==> config.mk <==
export PLATFORM = ihp-sg13g2
export DESIGN_NAME = csa_accumulator_flat
export DESIGN_NICKNAME = d
export VERILOG_FILES = /design/src/rtl/csa_accumulator_if.sv /design/src/rtl/csa_accumulator.sv /design/src/flat_wrapper.sv
export SDC_FILE = /design/constraint.sdc
export NUM_CORES = 1
export LEC_CHECK = 0
export BUFFER_PORTS_ARGS = -buffer_cell sg13g2_buf_2
export CORE_AREA = 22 22 162 165
export CTS_BUF_LIST = sg13g2_buf_8
export DETAILED_ROUTE_END_ITERATION = 10
export DIE_AREA = 0 0 184 187
export PLACE_DENSITY = 0.94
export SLEW_MARGIN = 20
export SYNTH_ARGS = -nofsm -noshare
export SYNTH_HDL_FRONTEND = slang
export SYNTH_SLANG_ARGS = --single-unit
==> constraint.sdc <==
create_clock -name clk_i -period 9.3 [get_ports clk_i]
set_input_delay 1.86 -clock clk_i [delete_from_list [all_inputs] [get_ports clk_i]]
set_output_delay 1.86 -clock clk_i [all_outputs]
set_load 0.01 [all_outputs]
==> src/rtl/csa_accumulator_if.sv <==
// Handshake bundle between the carry-save dot-product stage, the accumulator
// and the result consumer. Signal names keep the block's port naming.
interface csa_accumulator_if #(
   parameter int IN_WIDTH  = 20,
   parameter int ACC_WIDTH = 32,
   parameter int CNT_WIDTH = 16
);
   logic                 in_valid_i;
   logic                 in_ready_o;
   logic [IN_WIDTH-1:0]  in_i [2];
   logic                 in_last_i;
   logic                 out_valid_o;
   logic                 out_ready_i;
   logic [ACC_WIDTH-1:0] out_o;
   logic [CNT_WIDTH-1:0] out_cnt_o;
   logic                 out_ovf_o;

   modport slave (
      input  in_valid_i, in_i, in_last_i, out_ready_i,
      output in_ready_o, out_valid_o, out_o, out_cnt_o, out_ovf_o
   );

   modport master (
      output in_valid_i, in_i, in_last_i, out_ready_i,
      input  in_ready_o, out_valid_o, out_o, out_cnt_o, out_ovf_o
   );
endinterface

==> src/rtl/csa_accumulator.sv <==
// Resolves carry-save beats and accumulates them with signed saturation,
// presenting one result (value, beat count, overflow flag) per in_last_i burst.
module csa_accumulator #(
   parameter int IN_WIDTH  = 20,
   parameter int ACC_WIDTH = 32,
   parameter int CNT_WIDTH = 16
) (
   input  logic            clk_i,
   input  logic            rst_ni,
   csa_accumulator_if.slave bus
);

   typedef enum logic [1:0] {
      ST_IDLE = 2'd0,
      ST_ACC  = 2'd1,
      ST_DONE = 2'd2
   } state_e;

   localparam logic [CNT_WIDTH-1:0] CNT_ONE = CNT_WIDTH'(1);
   localparam logic [ACC_WIDTH-1:0] ACC_MAX = {1'b0, {(ACC_WIDTH-1){1'b1}}};
   localparam logic [ACC_WIDTH-1:0] ACC_MIN = {1'b1, {(ACC_WIDTH-1){1'b0}}};

   state_e               state_q, state_d;
   logic [ACC_WIDTH-1:0] acc_q, acc_d;
   logic [CNT_WIDTH-1:0] cnt_q, cnt_d;
   logic                 ovf_q, ovf_d;

   logic                 in_ready;
   logic                 beat_acc;
   logic [IN_WIDTH-1:0]  beat_sum;
   logic [ACC_WIDTH-1:0] beat_val;
   logic [ACC_WIDTH:0]   acc_wide;
   logic                 pos_ovf;
   logic                 neg_ovf;
   logic [ACC_WIDTH-1:0] acc_sat;

   assign in_ready = (state_q != ST_DONE);
   assign beat_acc = bus.in_valid_i & in_ready;

   // The carry-save pair wraps at IN_WIDTH before sign extension, exactly as
   // the upstream array would have resolved it.
   assign beat_sum = bus.in_i[0] + bus.in_i[1];
   assign beat_val = {{(ACC_WIDTH-IN_WIDTH){beat_sum[IN_WIDTH-1]}}, beat_sum};

   // One guard bit: overflow shows up as the top two bits disagreeing.
   assign acc_wide = {acc_q[ACC_WIDTH-1], acc_q} + {beat_val[ACC_WIDTH-1], beat_val};
   assign pos_ovf  = ~acc_wide[ACC_WIDTH] &  acc_wide[ACC_WIDTH-1];
   assign neg_ovf  =  acc_wide[ACC_WIDTH] & ~acc_wide[ACC_WIDTH-1];

   always_comb begin
      acc_sat = acc_wide[ACC_WIDTH-1:0];
      if (pos_ovf) begin
         acc_sat = ACC_MAX;
      end else if (neg_ovf) begin
         acc_sat = ACC_MIN;
      end
   end

   always_comb begin
      // NOTE: every _d gets its hold value first so no path leaves it
      // unassigned; a missing default here would infer a latch.
      state_d = state_q;
      acc_d   = acc_q;
      cnt_d   = cnt_q;
      ovf_d   = ovf_q;

      unique case (state_q)
         ST_IDLE: begin
            if (beat_acc) begin
               acc_d   = beat_val;
               cnt_d   = CNT_ONE;
               ovf_d   = 1'b0;
               state_d = bus.in_last_i ? ST_DONE : ST_ACC;
            end
         end

         ST_ACC: begin
            if (beat_acc) begin
               acc_d   = acc_sat;
               cnt_d   = (&cnt_q) ? cnt_q : cnt_q + CNT_ONE;
               ovf_d   = ovf_q | pos_ovf | neg_ovf;
               state_d = bus.in_last_i ? ST_DONE : ST_ACC;
            end
         end

         ST_DONE: begin
            // No bypass: the consuming edge only returns to IDLE.
            if (bus.out_ready_i) begin
               state_d = ST_IDLE;
            end
         end

         default: state_d = ST_IDLE;
      endcase
   end

   always_ff @(posedge clk_i or negedge rst_ni) begin
      if (!rst_ni) begin
         state_q <= ST_IDLE;
         acc_q   <= '0;
         cnt_q   <= '0;
         ovf_q   <= 1'b0;
      end else begin
         // NOTE: non-blocking updates so every flop samples the pre-edge
         // values regardless of statement order.
         state_q <= state_d;
         acc_q   <= acc_d;
         cnt_q   <= cnt_d;
         ovf_q   <= ovf_d;
      end
   end

   assign bus.in_ready_o  = in_ready;
   assign bus.out_valid_o = (state_q == ST_DONE);
   assign bus.out_o       = (state_q == ST_DONE) ? acc_q : '0;
   assign bus.out_cnt_o   = (state_q == ST_DONE) ? cnt_q : '0;
   assign bus.out_ovf_o   = (state_q == ST_DONE) & ovf_q;

endmodule

==> src/flat_wrapper.sv <==
// flat-port wrapper written by rule: the top's interface ports become plain ports
module csa_accumulator_flat 
#(
   parameter int IN_WIDTH  = 20,
   parameter int ACC_WIDTH = 32,
   parameter int CNT_WIDTH = 16
)
  (clk_i, rst_ni, bus_in_valid_i, bus_in_i, bus_in_last_i, bus_out_ready_i, bus_in_ready_o, bus_out_valid_o, bus_out_o, bus_out_cnt_o, bus_out_ovf_o);
  csa_accumulator_if #(.IN_WIDTH(IN_WIDTH), .ACC_WIDTH(ACC_WIDTH), .CNT_WIDTH(CNT_WIDTH)) bus_i ();
  input  logic clk_i;
  input  logic rst_ni;
  input wire logic [$bits(bus_i.in_valid_i)-1:0] bus_in_valid_i;
  input wire logic [$bits(bus_i.in_i)-1:0] bus_in_i;
  input wire logic [$bits(bus_i.in_last_i)-1:0] bus_in_last_i;
  input wire logic [$bits(bus_i.out_ready_i)-1:0] bus_out_ready_i;
  output wire logic [$bits(bus_i.in_ready_o)-1:0] bus_in_ready_o;
  output wire logic [$bits(bus_i.out_valid_o)-1:0] bus_out_valid_o;
  output wire logic [$bits(bus_i.out_o)-1:0] bus_out_o;
  output wire logic [$bits(bus_i.out_cnt_o)-1:0] bus_out_cnt_o;
  output wire logic [$bits(bus_i.out_ovf_o)-1:0] bus_out_ovf_o;
  assign bus_i.in_valid_i = bus_in_valid_i;
  assign bus_i.in_i = {>>{bus_in_i}};
  assign bus_i.in_last_i = bus_in_last_i;
  assign bus_i.out_ready_i = bus_out_ready_i;
  assign bus_in_ready_o = bus_i.in_ready_o;
  assign bus_out_valid_o = bus_i.out_valid_o;
  assign bus_out_o = bus_i.out_o;
  assign bus_out_cnt_o = bus_i.out_cnt_o;
  assign bus_out_ovf_o = bus_i.out_ovf_o;
  csa_accumulator #(.IN_WIDTH(IN_WIDTH), .ACC_WIDTH(ACC_WIDTH), .CNT_WIDTH(CNT_WIDTH)) u_core (.clk_i(clk_i), .rst_ni(rst_ni), .bus(bus_i));
endmodule
# Yosys cells after proc, flatten, opt, wreduce, memory -nomap -nowiden
# Index checks and enable logic that the tools add are counted.
[word_totals] output_inout_bits=51 ff_bits=51 inputBits=45 elab_cells=48
[classes] n_mux=18 bitwise_logic=8 n_eq_ne=8 add_sub_neg=3 n_reduce_logical=7
[ops] cell="two-way mux 32 bit" count=5
[ops] cell="two-way mux 16 bit" count=4
[ops] cell="case mux 32 bit (2 select lines)" count=1
[ops] cell="adder 32 x 20 -> 33 bit" count=1
[ops] cell="case mux 16 bit (2 select lines)" count=1
[ops] cell="adder 20 bit" count=1
[ops] cell="adder 16 x 1 -> 16 bit (second input constant)" count=1
[ops] cell="AND reduction 16 bit" count=1
[ops] cell="two-way mux 2 bit" count=3
[ops] cell="!= test 2 x 1 -> 1 bit (second input constant)" count=3
[ops] cell="!= test 2 bit (second input constant)" count=3
[ops] cell="bitwise AND 1 bit" count=4
[ops] cell="case mux 2 bit (2 select lines)" count=1
[ops] cell="AND reduction 4 bit" count=1
[ops] cell="AND reduction 3 bit" count=1
[ops] cell="== test 2 x 1 -> 1 bit (second input constant)" count=1
[ops] cell="== test 2 bit (second input constant)" count=1
[ops] cell="zero test 2 bit" count=1
[ops] cell="two-way mux 1 bit" count=2
[ops] cell="NOT 1 bit" count=2
[ops] cell="OR 1 bit" count=2
[ops] cell="case mux 1 bit (2 select lines)" count=1
[ops] cell="AND reduction 2 bit" count=1
[ops] cell="nonzero test 2 bit" count=1
[ops] cell="OR reduction 2 bit" count=1

# Logic depth before layout (Yosys ltp)
# Gate-level depths: netlist (run 1).
[logic_depth] word_depth=8 depth_mapped=22 ltp_nobuf=14

# Worst setup path after synthesis (run 1)
# No wires, ideal clock.
[synth_path] kind="input to register" start="input port bus_in_i[2]" end="register u_core.acc_q[28]" t_arrival_ns=4.257 setup_time_ns=0.127 required_time_ns=9.173 slack_ns=4.917 n_path_buf=7 path_stages=21 path_cell_list="buf_8 or2_1 buf_8 and2_1 buf_4 a21oi_2 o21ai_1 a221oi_1 or3_1 buf_8 nand2_2 a221oi_1 and4_2 a221oi_1 buf_4 nor4_2 nand2b_1 buf_8 nand2_2 buf_8 o21ai_1"
[synth_between] elab_chain_len=8 word_cells_on_any_way=11 classes_between="add/sub (2); mux (5); bitwise (4)"
[synth_lines] element="start, declared" line="flat_wrapper.sv:13" rtl="input wire logic [$bits(bus_i.in_i)-1:0] bus_in_i;"
[synth_lines] element="adder 20 bit (*)" line="csa_accumulator.sv:42" rtl="assign beat_sum = bus.in_i[0] + bus.in_i[1];"
[synth_lines] element="adder 32 x 20 -> 33 bit" line="csa_accumulator.sv:46" rtl="assign acc_wide = {acc_q[ACC_WIDTH-1], acc_q} + {beat_val[ACC_WIDTH-1], beat_val};"
[synth_lines] element="NOT 1 bit" line="csa_accumulator.sv:48" rtl="assign neg_ovf = acc_wide[ACC_WIDTH] & ~acc_wide[ACC_WIDTH-1];"
[synth_lines] element="bitwise AND 1 bit" line="csa_accumulator.sv:48"
[synth_lines] element="two-way mux 32 bit" line="csa_accumulator.sv:54" rtl="end else if (neg_ovf) begin"
[synth_lines] element="two-way mux 32 bit" line="csa_accumulator.sv:52" rtl="if (pos_ovf) begin"
[synth_lines] element="two-way mux 32 bit" line="csa_accumulator.sv:78" rtl="if (beat_acc) begin"
[synth_lines] element="case mux 32 bit (2 select lines) (*)" line="csa_accumulator.sv:67" rtl="unique case (state_q)"
[synth_lines] element="end signal, assigned" line="csa_accumulator.sv:100" rtl="acc_q <= '0;"
[synth_lines] element="end signal, assigned" line="csa_accumulator.sv:107" rtl="acc_q <= acc_d;"
[synth_lines] element="end, declared" line="csa_accumulator.sv:24" rtl="logic [ACC_WIDTH-1:0] acc_q, acc_d;"
# Every way passes the cells marked *; elsewhere a longest branch is shown, timed or not. The select of a mux whose other input is x is not followed.
# A chain may end at the register's enable or synchronous reset.

# Worst setup path after layout (run 1)
[layout_path] start="input port bus_in_i[1]" end="register u_core.acc_q[23]"
# The elaborated chain is that of the path after synthesis.

==> flow_results.org, run 1 <==
** Clock tree
- For this design, the CTS-stage hold fixing added 0 buffers.
- Worst-Skew Late Latency :: 0.18 ns
- CTS Root Buffer Type :: sg13g2_buf_8
- Clock tree synthesis inserted a total of 9 buffers.
- Clock transition at path regs :: 0.03 ns
- Number of resized instances in the post-cts repair step :: 0
- Counting every sink on the clock net gives 51.
- The H-tree was split into 3 levels.
- In this run the post-CTS setup repair buffer count came out at 0.
- Max Buffers Root-to-Sink :: 2
- TritonCTS built the clock tree.

** Timing
- Relative max-transition margin :: 81.6%
- The total count of hold-check failures in the final report was 0.
- Fin worst setup slack :: 4.14 ns
- Post-route setup TNS :: 0 ns
- Max-fanout violation count :: 0
- RSZ-0062 raised after global routing :: no
- At the pin with the least slew margin, the transition time is 0.461 ns.
- Fraction of the cycle the final worst path needs :: 55.5%
- Minimum period implied by the final worst setup slack :: 5.16 ns
- Maximum clock skew at final layout :: 0.00720 ns
- Based on the critical path, the design can be clocked at up to 0.194 GHz.
- Setup violations remaining at the end of the flow were counted as 0.
- Final-report max-slew violation count :: 0

** Global route
- Number of antenna violations at the first check in global routing :: 0
- Vias in the first global route :: 6499
- Overall fraction of global-route tracks in use :: 9.56%
- Overflow left after global routing :: 0
- Entering global routing, the biggest net connects 9 pins.
- The first global-routing pass estimated 39400 µm of wire.

** Synthesis
- Most common flop cell mapped by yosys :: sg13g2_dfrbpq_1
- Count of yosys warnings during synthesis :: 1
- Post-synthesis net count :: 1014
- In this run, synthesis produced a sequential element count of 51.
- Sequential elements use 21.4% of the synthesized area.
- Synthesized area :: 0.0117 mm²
- The number of different library cells used by synthesis comes to 41.
- Post-Syn Instances :: 969
- Post-Syn Area per Cell :: 12.0 µm²

** Power and ir drop
- Net switching power :: 0.392 mW
- Pwr/cell area :: 87.7 mW/mm²
- Clock Power Share :: 12.3%
- Sequential Power Share :: 40.4%
- Cell internal power was estimated by the tool at 0.665 mW.
- Summed over all cells, the static leakage comes to 518 nW.
- VDD IR-drop max :: 2120 µV
- Net switching is 37.1% of the power.
- Combinational Power Share :: 47.3%

** Floorplanning
- The floorplan step defined a core boundary enclosing 0.0195 mm².
- For this configuration, the core starts out at a cell density of 59.7%.
- Number of well-tap cells placed :: 0
- The floorplan step set the die height to 187 µm.
- Pin placement for this block handled 96 I/O pins.
- Measured along the x axis, the die boundary spans 184 µm.
- The floorplan has 37 rows.
- The die covers 0.0344 mm².

** Routing
- Remaining antenna violation count :: 0
- Dividing the detail-routed via count by the number of cells gives 6.70.
- Before antenna repair, the detailed router went through 7 iterations.
- For this block, the initial DRC count from the detailed router was 629.
- Total detailed-routing wirelength :: 25100 µm
- Wire length per cell after detailed routing :: 24.3 µm
- In the routed design, unresolved DRC markers number 0.
- The routed layout has 6925 vias.

** Setup path
- Critical Path End Type :: flop
- Worst-case register-to-register setup slack :: 6.11 ns
- Sort of element at the start of the critical path :: input port
- The setup path with the least slack is of type in2reg.
- WP data arrival :: 5.19 ns
- Required time of the critical path :: 9.33 ns
- Peak fanout along the critical path :: 8

** Place
- Buffers placed on the I/O ports in this run total 95.
- At the end of routability-driven placement, the weighted congestion stood at 0.523.
- Worst slack at placement :: 4.07 ns
- The wire-length estimate of the detail-placed layout is 20400 µm.

** Layout
- The number of antenna diodes in the final layout is 0.
- Ratio of cells with drive above 1 in the final layout :: 12.8%
- Most common library cell in the layout ignoring fill and taps :: sg13g2_o21ai_1
- Total number of nets in the final design :: 1075
- Synth-to-Final Area Change :: 3.47%
- Commonest non-fill, non-tap cells in the layout :: sg13g2_o21ai_1 (96), sg13g2_buf_2 (95), sg13g2_nand2_1 (92)

** Min path
- Path class of the lowest-slack min-delay path :: reg2reg

** Job
- Max-cap violations in this run came to 0.

** Outcome
- Run status :: completed
## logic make-up (layout without fill, tap and decap cells)
group | count (synthesis) | count (layout) | share of synthesized area, %
simple gates | 486 | 486 | 37.9
compound gates | 226 | 226 | 20.3
buf+inv | 134 | 198 | 11.0
xor+xnor | 58 | 58 | 7.22
flops | 51 | 51 | 21.4
mux | 14 | 14 | 2.21
## worst max-delay path: stages
cell and delay [ns]:
sg13g2_buf_2 0.09, sg13g2_a22oi_1 0.12, sg13g2_o21ai_1 0.35, sg13g2_a21o_1 0.21, sg13g2_nand3_1 0.19, sg13g2_o21ai_1 0.15, sg13g2_xnor2_1 0.17, sg13g2_a221oi_1 0.32
sg13g2_or4_2 0.19, sg13g2_nand3_1 0.19, sg13g2_a221oi_1 0.40, sg13g2_nor4_2 0.23, sg13g2_nand2b_1 0.32, sg13g2_nand2_2 0.12, sg13g2_buf_1 0.17, sg13g2_nand4_1 0.12
## layout make-up
class                      count  area, µm²
clock buffer                   9        212
fill                        1112       7480
clock inverter                 5       27.2
timing repair buffer         149       1250
inverter                      35        194
sequential                    51       2500
multi-input combinational    784       7870
## per-stage QoR
| step | hold slack [ns] | power (mW) | util, % | instances | cell area, µm² |
|---|---|---|---|---|---|
| floorplan | 0.277 | 0.830 | - | 969 | 11700 |
| global placement | 0.293 | 0.896 | 60.5 | 1019 | 11800 |
| detailed placement | 0.301 | 0.918 | 60.5 | 1019 | 11800 |
| CTS | 0.309 | 1.05 | 61.7 | 1033 | 12100 |
| global route | 0.328 | 1.12 | 61.7 | 1033 | 12100 |
| finish | 0.312 | 1.06 | 61.7 | 1033 | 12100 |
## cells in the mapped netlist, types with 3 or more instances
cell             number  area, µm²
sg13g2_nor2_1        91        660
sg13g2_inv_1         33        180
sg13g2_a221oi_1      30        435
sg13g2_dfrbpq_1      51       2500
sg13g2_mux2_1        12        218
sg13g2_nand3_1       50        454
sg13g2_o21ai_1       96        871
sg13g2_and4_2         3       49.0
sg13g2_xnor2_1       40        581
sg13g2_a21o_1        27        343
sg13g2_buf_8         13        307
sg13g2_nor4_2         4       87.1
sg13g2_nand2b_1      39        354
sg13g2_or2_1         18        163
sg13g2_and2_1        60        544
sg13g2_and4_1         6       87.1
sg13g2_nor4_1         6       65.3
sg13g2_or2_2          3       32.7
sg13g2_nand2_1       92        668
sg13g2_nand4_1       28        305
sg13g2_or3_2          4       58.1
sg13g2_buf_1         60        435
sg13g2_a21oi_1       51        463
sg13g2_a22oi_1       19        206
sg13g2_nor2b_1       10       90.7
sg13g2_buf_4          7        102
sg13g2_or3_1         11        140
sg13g2_a21oi_2        3       43.5
sg13g2_xor2_1        18        261
sg13g2_nor3_1        36        327
sg13g2_buf_2         17        154
sg13g2_and3_1         9        114
sg13g2_nand3b_1       6       76.2
sg13g2_or4_1          3       43.5
## registers in the layout, indices dropped and copies added, names as in the netlist
| register | count |
|---|---|
| u_core.state_q | 2 |
| u_core.ovf_q | 1 |
| u_core.cnt_q | 16 |
| u_core.acc_q | 32 |
## worst paths after layout
kind	start	to	cells after the start
worst max-delay path	bus_in_i[1]	u_core.acc_q[23]$_DFFE_PN0P_	16
worst min-delay path	u_core.cnt_q[14]$_DFFE_PN0P_	u_core.cnt_q[14]$_DFFE_PN0P_	2
worst max register to register	u_core.acc_q[0]$_DFFE_PN0P_	u_core.acc_q[23]$_DFFE_PN0P_	15
worst min register to register	u_core.cnt_q[14]$_DFFE_PN0P_	u_core.cnt_q[14]$_DFFE_PN0P_	2
max in group asynchronous	rst_ni	u_core.acc_q[3]$_DFFE_PN0P_	3
min in group asynchronous	rst_ni	u_core.cnt_q[3]$_DFFE_PN0P_	1
## layer usage
metal	wire length, µm	global-route usage, %	share of wire (%)	vias to the layer above
Metal1	-	-	-	3513
Metal2	12900	25.5	52	3071
Metal3	10500	14.0	42	335
Metal4	1600	0.241	6.4	6
Metal5	19	0	0.076	-
## power groups by stage
stage / clock network, mW / logic [mW] / registers, mW
after floorplan: 0 / 0.432 / 0.398
after global placement: 0 / 0.470 / 0.426
after detailed placement: 0 / 0.489 / 0.428
final: 0.130 / 0.500 / 0.427
after global routing: 0.138 / 0.549 / 0.433
after CTS: 0.130 / 0.492 / 0.427
Power figures use the tool's default switching activity.
==> inputs of run 2 (changes only) <==
Clock period 9.3 ns to 5.2 ns, I/O delays scaled along.
==> run 2 against run 1 <==
Net effect: final area unchanged; non-clock buffer count unchanged; global-route usage increased by 0.14 points; hold slack improved by 0.0018 ns; sequential power increased by 79%; power increased by 79%; die area unchanged; first-iteration DRC count decreased by 14%; critical path depth unchanged; clock skew decreased by 0.0019 ns.
==> flow_results.org, run 2 (synthesis gave the netlist of run 1 again) <==
** Floorplanning
- Number of well-tap cells placed :: 0
- Io pins :: 96
- Horizontal die dimension :: 184 µm
- Starting density of the core :: 59.7%
- The core region is 0.0195 mm².
- Num rows :: 37
- The die covers 0.0344 mm².
- Die span in y :: 187 µm

** Layout
- Number of flip-flops in the largest register :: 32
- Of the cells placed in the final design, the portion with a size suffix greater than 1 is 12.8%.
- Most common library cell in the layout ignoring fill and taps :: sg13g2_o21ai_1
- The final layout contains 1075 nets.
- Commonest non-fill, non-tap cells in the layout :: sg13g2_o21ai_1 (96), sg13g2_buf_2 (95), sg13g2_nand2_1 (92)
- Top reg by flops :: u_core.acc_q
- Synth-to-Final Area Change :: 3.47%
- The repair_antennas step left the layout with diodes totalling 0.
- Summing all non-filler instances in the final layout gives an area of 0.0121 mm².
- The largest registers in the layout are u_core.acc_q (32), u_core.cnt_q (16), u_core.state_q (2).

** Min path
- The path class of the tightest hold or removal check is reg2reg.

** Routing
- In the routed layout, each cell is associated on average with a via count of 6.68.
- The routed layout has 6896 vias.
- For this block, the initial DRC count from the detailed router was 538.
- Wire length per cell after detailed routing :: 24.3 µm
- For this run, design rule violations remaining after detail routing come to 0.
- The detail route stage leaves a number of antenna-violating nets equal to 0.
- Total detailed-routing wirelength :: 25100 µm
- DRT Pass-1 Iters :: 5

** Setup path
- The slowest stage of the critical path belongs to the cell sg13g2_a221oi_1.
- Kind of critical path :: in2reg
- WP data arrival :: 4.29 ns
- For this run, the slowest stage of the critical path takes 0.39 ns.
- Together, buffers and inverters on the worst path number 2.
- Critical Path End Type :: flop
- Largest delay share family, worst path :: compound AO/OA/AOI/OAI gates
- Required time of the critical path :: 5.23 ns
- Sort of element at the start of the critical path :: input port
- Along the worst path, the maximum fanout reaches 8.
- Traced cell by cell, the critical path runs through buf_2 > a22oi_1 > o21ai_1 > a21o_1 > nand3_1 > o21ai_1 > xnor2_1 > a221oi_1 > or4_2 > nand3_1 > a221oi_1 > nor4_2 > nand2b_1 > nand2_2 > buf_1 > nand4_1.

** Clock tree
- After clock tree synthesis, the clock-pin slew on the worst setup and hold paths is 0.03 ns.
- The tree is rooted in a sg13g2_buf_8.
- TritonCTS built the clock tree.
- Worst-Skew Late Latency :: 0.18 ns
- # Post-CTS Setup Buffers :: 0
- Buffers inserted to repair hold after CTS numbered 0.
- In this run, post-CTS repair resized a total of 0 instances.
- The H-tree was split into 3 levels.
- Clock sink total :: 51
- Max Buffers Root-to-Sink :: 2
- Number of clock buffers inserted by TritonCTS :: 9

** Timing
- At the pin with the least slew margin, the transition time is 0.458 ns.
- For this run, the top clock speed supported by timing is 0.235 GHz.
- Setup repair after global routing left no endpoint under its margin.
- The total count of hold-check failures in the final report is 0.
- Between clock sinks in the finished design, the worst skew comes to 0.00535 ns.
- Max-fanout violation count :: 0
- Final-report max-slew violation count :: 0
- Number of setup violations in the final report :: 0
- Hold_ws :: 0.314 ns
- Setup slack on the critical path of the routed design comes to 0.945 ns.
- Minimum period implied by the final worst setup slack :: 4.26 ns
- Post-route setup TNS :: 0 ns
- Fraction of the cycle the final worst path needs :: 81.8%
- In this run the tightest slew margin relative to its limit is 81.7%.

** Place
- Input and output buffers added on the ports amount to 95.
- DP Wirelength :: 20500 µm
- Worst slack at placement :: 0.833 ns
- Final weighted congestion in routability-driven placement :: 0.524
- In this run the cell area measured after placement is 0.0118 mm².

** Power and ir drop
- Dividing total power by cell area gives a power density of 157 mW/mm².
- VDD sags by at most 1650 µV.
- Leak pwr :: 515 nW

** Global route
- Overall fraction of global-route tracks in use :: 9.70%
- Overflow left after global routing :: 0
- The number of global-route vias before repair was 6550.
- The first global-routing pass estimated 40300 µm of wire.
- Number of antenna violations at the first check in global routing :: 0
- Largest net degree at the start of global routing :: 9

** Outcome
- The flow ran to the end, and the final reports show no timing, DRC or antenna violations.

** Job
- The tool flagged a number of max-cap violations equal to 0.
-- run 2: cell counts in the layout (fill, tap and decap cells not counted) --
Identical to the previous run, type by type.
-- run 2: power breakdown --
part           total [mW]  switching [mW]  internal [mW]
Clock               0.233           0.102          0.130
Sequential          0.764          0.0912          0.673
Combinational       0.890           0.504          0.386
Total                1.89           0.698           1.19
-- run 2: cell type report --
class,instances,area [µm²]
clock buffer,9,212
clock inverter,5,27.2
fill,1133,7480
inverter,35,194
multi-input combinational,784,7870
sequential,51,2500
timing repair buffer,149,1250
-- run 2: worst paths after layout --
| path | endpoint | slack [ns] | startpoint | depth (start not counted) |
|---|---|---|---|---|
| worst max-delay path | u_core.acc_q[23]$_DFFE_PN0P_ | 0.94 | bus_in_i[1] | 16 |
| worst min-delay path | u_core.cnt_q[8]$_DFFE_PN0P_ | 0.31 | u_core.cnt_q[8]$_DFFE_PN0P_ | 1 |
| worst max register to register | u_core.acc_q[23]$_DFFE_PN0P_ | 2.14 | u_core.acc_q[0]$_DFFE_PN0P_ | 15 |
| worst min register to register | u_core.cnt_q[8]$_DFFE_PN0P_ | 0.31 | u_core.cnt_q[8]$_DFFE_PN0P_ | 1 |
| max in group asynchronous | u_core.cnt_q[15]$_DFFE_PN0P_ | 3.56 | rst_ni | 3 |
| min in group asynchronous | u_core.cnt_q[4]$_DFFE_PN0P_ | 1.07 | rst_ni | 1 |
-- run 2: metal layers --
metal / global-route usage (%) / wire length [µm]
Metal2: 25.6 / 12900
Metal5: 0 / 38
Metal3: 14.4 / 10700
Metal4: 0.254 / 1430
-- run 2: worst register-to-register path: cells and delay by family, from the launching register on --
family                 cells  stage delay, ns
DFF                        1            0.22
buffers and inverters      1            0.17
and+or+nand+nor            6            1.10
AOI/OAI and AO/OA          8            1.42
-- run 2: stage by stage --
stage / utilization, % / power, mW / std cells
after global routing: 61.7 / 2.00 / 1033
after detailed placement: 60.5 / 1.64 / 1019
after global placement: 60.5 / 1.60 / 1019
after floorplan: - / 1.48 / 969
final: 61.7 / 1.89 / 1033
after CTS: 61.7 / 1.87 / 1033
==> inputs of run 3 (changes only) <==
Clock period 5.2 ns to 4.44 ns, I/O delays scaled along.
==> run 3 against run 2 <==
Net effect: combinational power grew 17%; clock power grew 15%; clock skew shrank 0.0022 ns; via count shrank 0.12%; first-iteration DRC count shrank 13%; cell count grew 0.48%; global-route usage shrank 0.23 points; routed wire length shrank 2.5%; largest cell class unchanged; hold slack lost 0.0088 ns; non-clock buffer count grew 5; utilization grew 0.19 points; highest routed layer unchanged; power grew 17%.
==> flow_results.org, run 3 (synthesis gave the netlist of run 1 again) <==
** Floorplanning
- Num rows :: 37
- In this run the horizontal extent of the chip is 184 µm.
- Area of the placeable core :: 0.0195 mm²
- Tap insertion was completed with 0 tapcells.
- The die covers 0.0344 mm².
- Starting density of the core :: 59.7%
- From bottom edge to top edge, the die measures 187 µm.
- Io pins :: 96

** Clock tree
- For this design, the CTS-stage hold fixing added 0 buffers.
- Counting every sink on the clock net gives 51.
- The number of gates resized after CTS was 0.
- TritonCTS created 9 clock buffers.
- Clock transition at path regs :: 0.03 ns
- After clock tree synthesis, the setup repair step added 0 buffers.
- The tree is rooted in a sg13g2_buf_8.
- The H-tree was split into 3 levels.
- The clock passes through at most 2 buffers.
- Worst-Skew Late Latency :: 0.17 ns
- Clock tree from TritonCTS :: done

** Global route
- The number of global-route vias before repair came to 6554.
- Summed over all layers, the global routing overflow is 0.
- Across every metal layer, demand over resource in global routing totals 9.47%.
- Largest net degree at the start of global routing :: 9
- Number of antenna violations at the first check in global routing :: 0
- The first global-routing pass estimated 39400 µm of wire.

** Timing
- Setup repair after global routing left no endpoint under its margin.
- The number of max-fanout violations in the final report was 0.
- Derived from the worst setup path, the maximum achievable clock frequency is 0.245 GHz.
- For the pin with the worst max-slew slack, the measured transition is 0.407 ns.
- The final number of max-transition violations was 0.
- Relative max-transition margin :: 83.8%
- Setup violations remaining at the end of the flow were counted as 0.
- Fraction of the cycle the final worst path needs :: 91.9%
- Post-route setup TNS :: 0 ns
- The routed design could run at a clock period as short as 4.08 ns.
- Hold violation total from the final report :: 0
- Across the routed clock network, the largest skew measured is 0.00313 ns.

** Routing
- For this run, the detailed router's first-pass iteration total came to 5.
- The count of nets left with antenna violations once routing finished came out at 0.
- DRC errors left :: 0
- Via density per instance :: 6.64
- Wire length per cell after detailed routing :: 23.5 µm
- Number of DRC markers after the initial detailed-route iteration :: 469
- The detailed router placed 6888 vias in this run.
- For this block, the routed nets add up to 24400 µm of wire.

** Place
- Number of port buffers :: 95
- Final weighted congestion in routability-driven placement :: 0.528
- Once detailed placement completed, the half-perimeter wirelength came to 20100 µm.

** Layout
- Of the cells placed in the final design, the portion with a size suffix greater than 1 is 12.7%.
- Total number of nets in the final design :: 1080
- Commonest non-fill, non-tap cells in the layout :: sg13g2_o21ai_1 (96), sg13g2_buf_2 (95), sg13g2_nand2_1 (92)
- Count of antenna diodes in the layout :: 0
- Top reg by flops :: u_core.acc_q
- Number of flip-flops in the largest register :: 32
- Compared with the post-synthesis result, the final layout area differs by 3.78%.
- Most common library cell in the layout ignoring fill and taps :: sg13g2_o21ai_1
- In the final layout, the registers with the most flip-flops are u_core.acc_q (32), u_core.cnt_q (16), u_core.state_q (2).

** Power and ir drop
- Leak pwr :: 522 nW
- VDD sags by at most 2640 µV.
- The design draws 2.21 mW.
- Pwr/cell area :: 182 mW/mm²

** Setup path
- Launch point of the worst reg-to-reg path :: u_core.acc_q[0]$_DFFE_PN0P_
- For this run, the slowest stage of the critical path takes 0.39 ns.
- Critical Path Start :: bus_in_i[1]
- Across all register-to-register paths, the minimum setup slack is 1.37 ns.
- STA classifies the critical path endpoint as a flop.
- Reg2reg end :: u_core.acc_q[23]$_DFFE_PN0P_
- On the critical path the largest part of the delay comes from compound AO/OA/AOI/OAI gates.
- Worst path depth :: 16
- Required time of the critical path :: 4.48 ns
- Cells traversed along the worst timing path :: buf_2 > a22oi_1 > o21ai_1 > a21o_1 > nand3_1 > o21ai_1 > xnor2_1 > a221oi_1 > or4_2 > nand3_1 > a221oi_1 > nor4_2 > nand2b_1 > nand2_2 > buf_1 > nand4_1
- The worst setup path is launched from an input port.
- Count of cells along the worst register-to-register path :: 15
- For the worst setup path, the data arrival time is 4.11 ns.
- Among all stages on the critical path, the largest delay is contributed by sg13g2_a221oi_1.
- Peak fanout along the critical path :: 8
- The critical path is of the in2reg type.
- Crit path buf inv count :: 2
- Capture point of the critical path :: u_core.acc_q[23]$_DFFE_PN0P_

** Min path
- Path class of the lowest-slack min-delay path :: reg2reg

** Outcome
- The flow ran to the end, and the final reports show no timing, DRC or antenna violations.

** Job
- Max-cap violations in this run came to 0.
## run 3: cell count changes in the layout (fill, tap and decap cells not counted), sizes merged
cell	previous run	this run
buf	158	163
## run 3: how the worst min path moves through the flow
stage          depth (start not counted)  slack (ns)                            to                         start
6_report                               2        0.31  u_core.cnt_q[14]$_DFFE_PN0P_  u_core.cnt_q[14]$_DFFE_PN0P_
5_1_grt                                2        0.32  u_core.cnt_q[14]$_DFFE_PN0P_  u_core.cnt_q[14]$_DFFE_PN0P_
4_1_cts                                2        0.31  u_core.cnt_q[14]$_DFFE_PN0P_  u_core.cnt_q[14]$_DFFE_PN0P_
3_5_place_dp                           1        0.30   u_core.cnt_q[4]$_DFFE_PN0P_   u_core.cnt_q[4]$_DFFE_PN0P_
3_3_place_gp                           1        0.29   u_core.cnt_q[4]$_DFFE_PN0P_   u_core.cnt_q[4]$_DFFE_PN0P_
2_1_floorplan                          2        0.28  u_core.cnt_q[14]$_DFFE_PN0P_  u_core.cnt_q[14]$_DFFE_PN0P_
## run 3: report_power, final
group | internal, mW | switching, mW | total (mW)
clock network | 0.153 | 0.114 | 0.267
logic | 0.454 | 0.588 | 1.04
registers | 0.788 | 0.108 | 0.896
total | 1.39 | 0.810 | 2.21
## run 3: layout make-up
type,instances,area (µm²)
Fill cell,1099,7440
Clock inverter,5,27.2
Timing Repair Buffer,154,1290
Sequential cell,51,2500
Clock buffer,9,212
Inverter,35,194
Multi-Input combinational cell,784,7870
## run 3: metrics by stage
step                hold slack [ns]  area [µm²]  utilization [%]  std cells  setup slack (ns)
floorplan                     0.277       11700                -        969              1.03
global placement              0.294       11900             60.7       1024             0.436
detailed placement            0.301       11900             60.7       1024             0.264
CTS                           0.310       12100             61.9       1038             0.451
global route                  0.321       12100             61.9       1038            0.0380
finish                        0.305       12100             61.9       1038             0.361
## run 3: layer usage
metal | track usage, % | share of wire [%] | wire (µm)
Metal5 | 0 | 0.10 | 25
Metal2 | 24.8 | 51 | 12400
Metal4 | 0.188 | 5.4 | 1320
Metal3 | 14.3 | 44 | 10700
## run 3: worst min-delay path, stage by stage, from the launching register on
cell,delay [ns]
sg13g2_dfrbpq_1,0.17
sg13g2_inv_1,0.05
sg13g2_a22oi_1,0.05
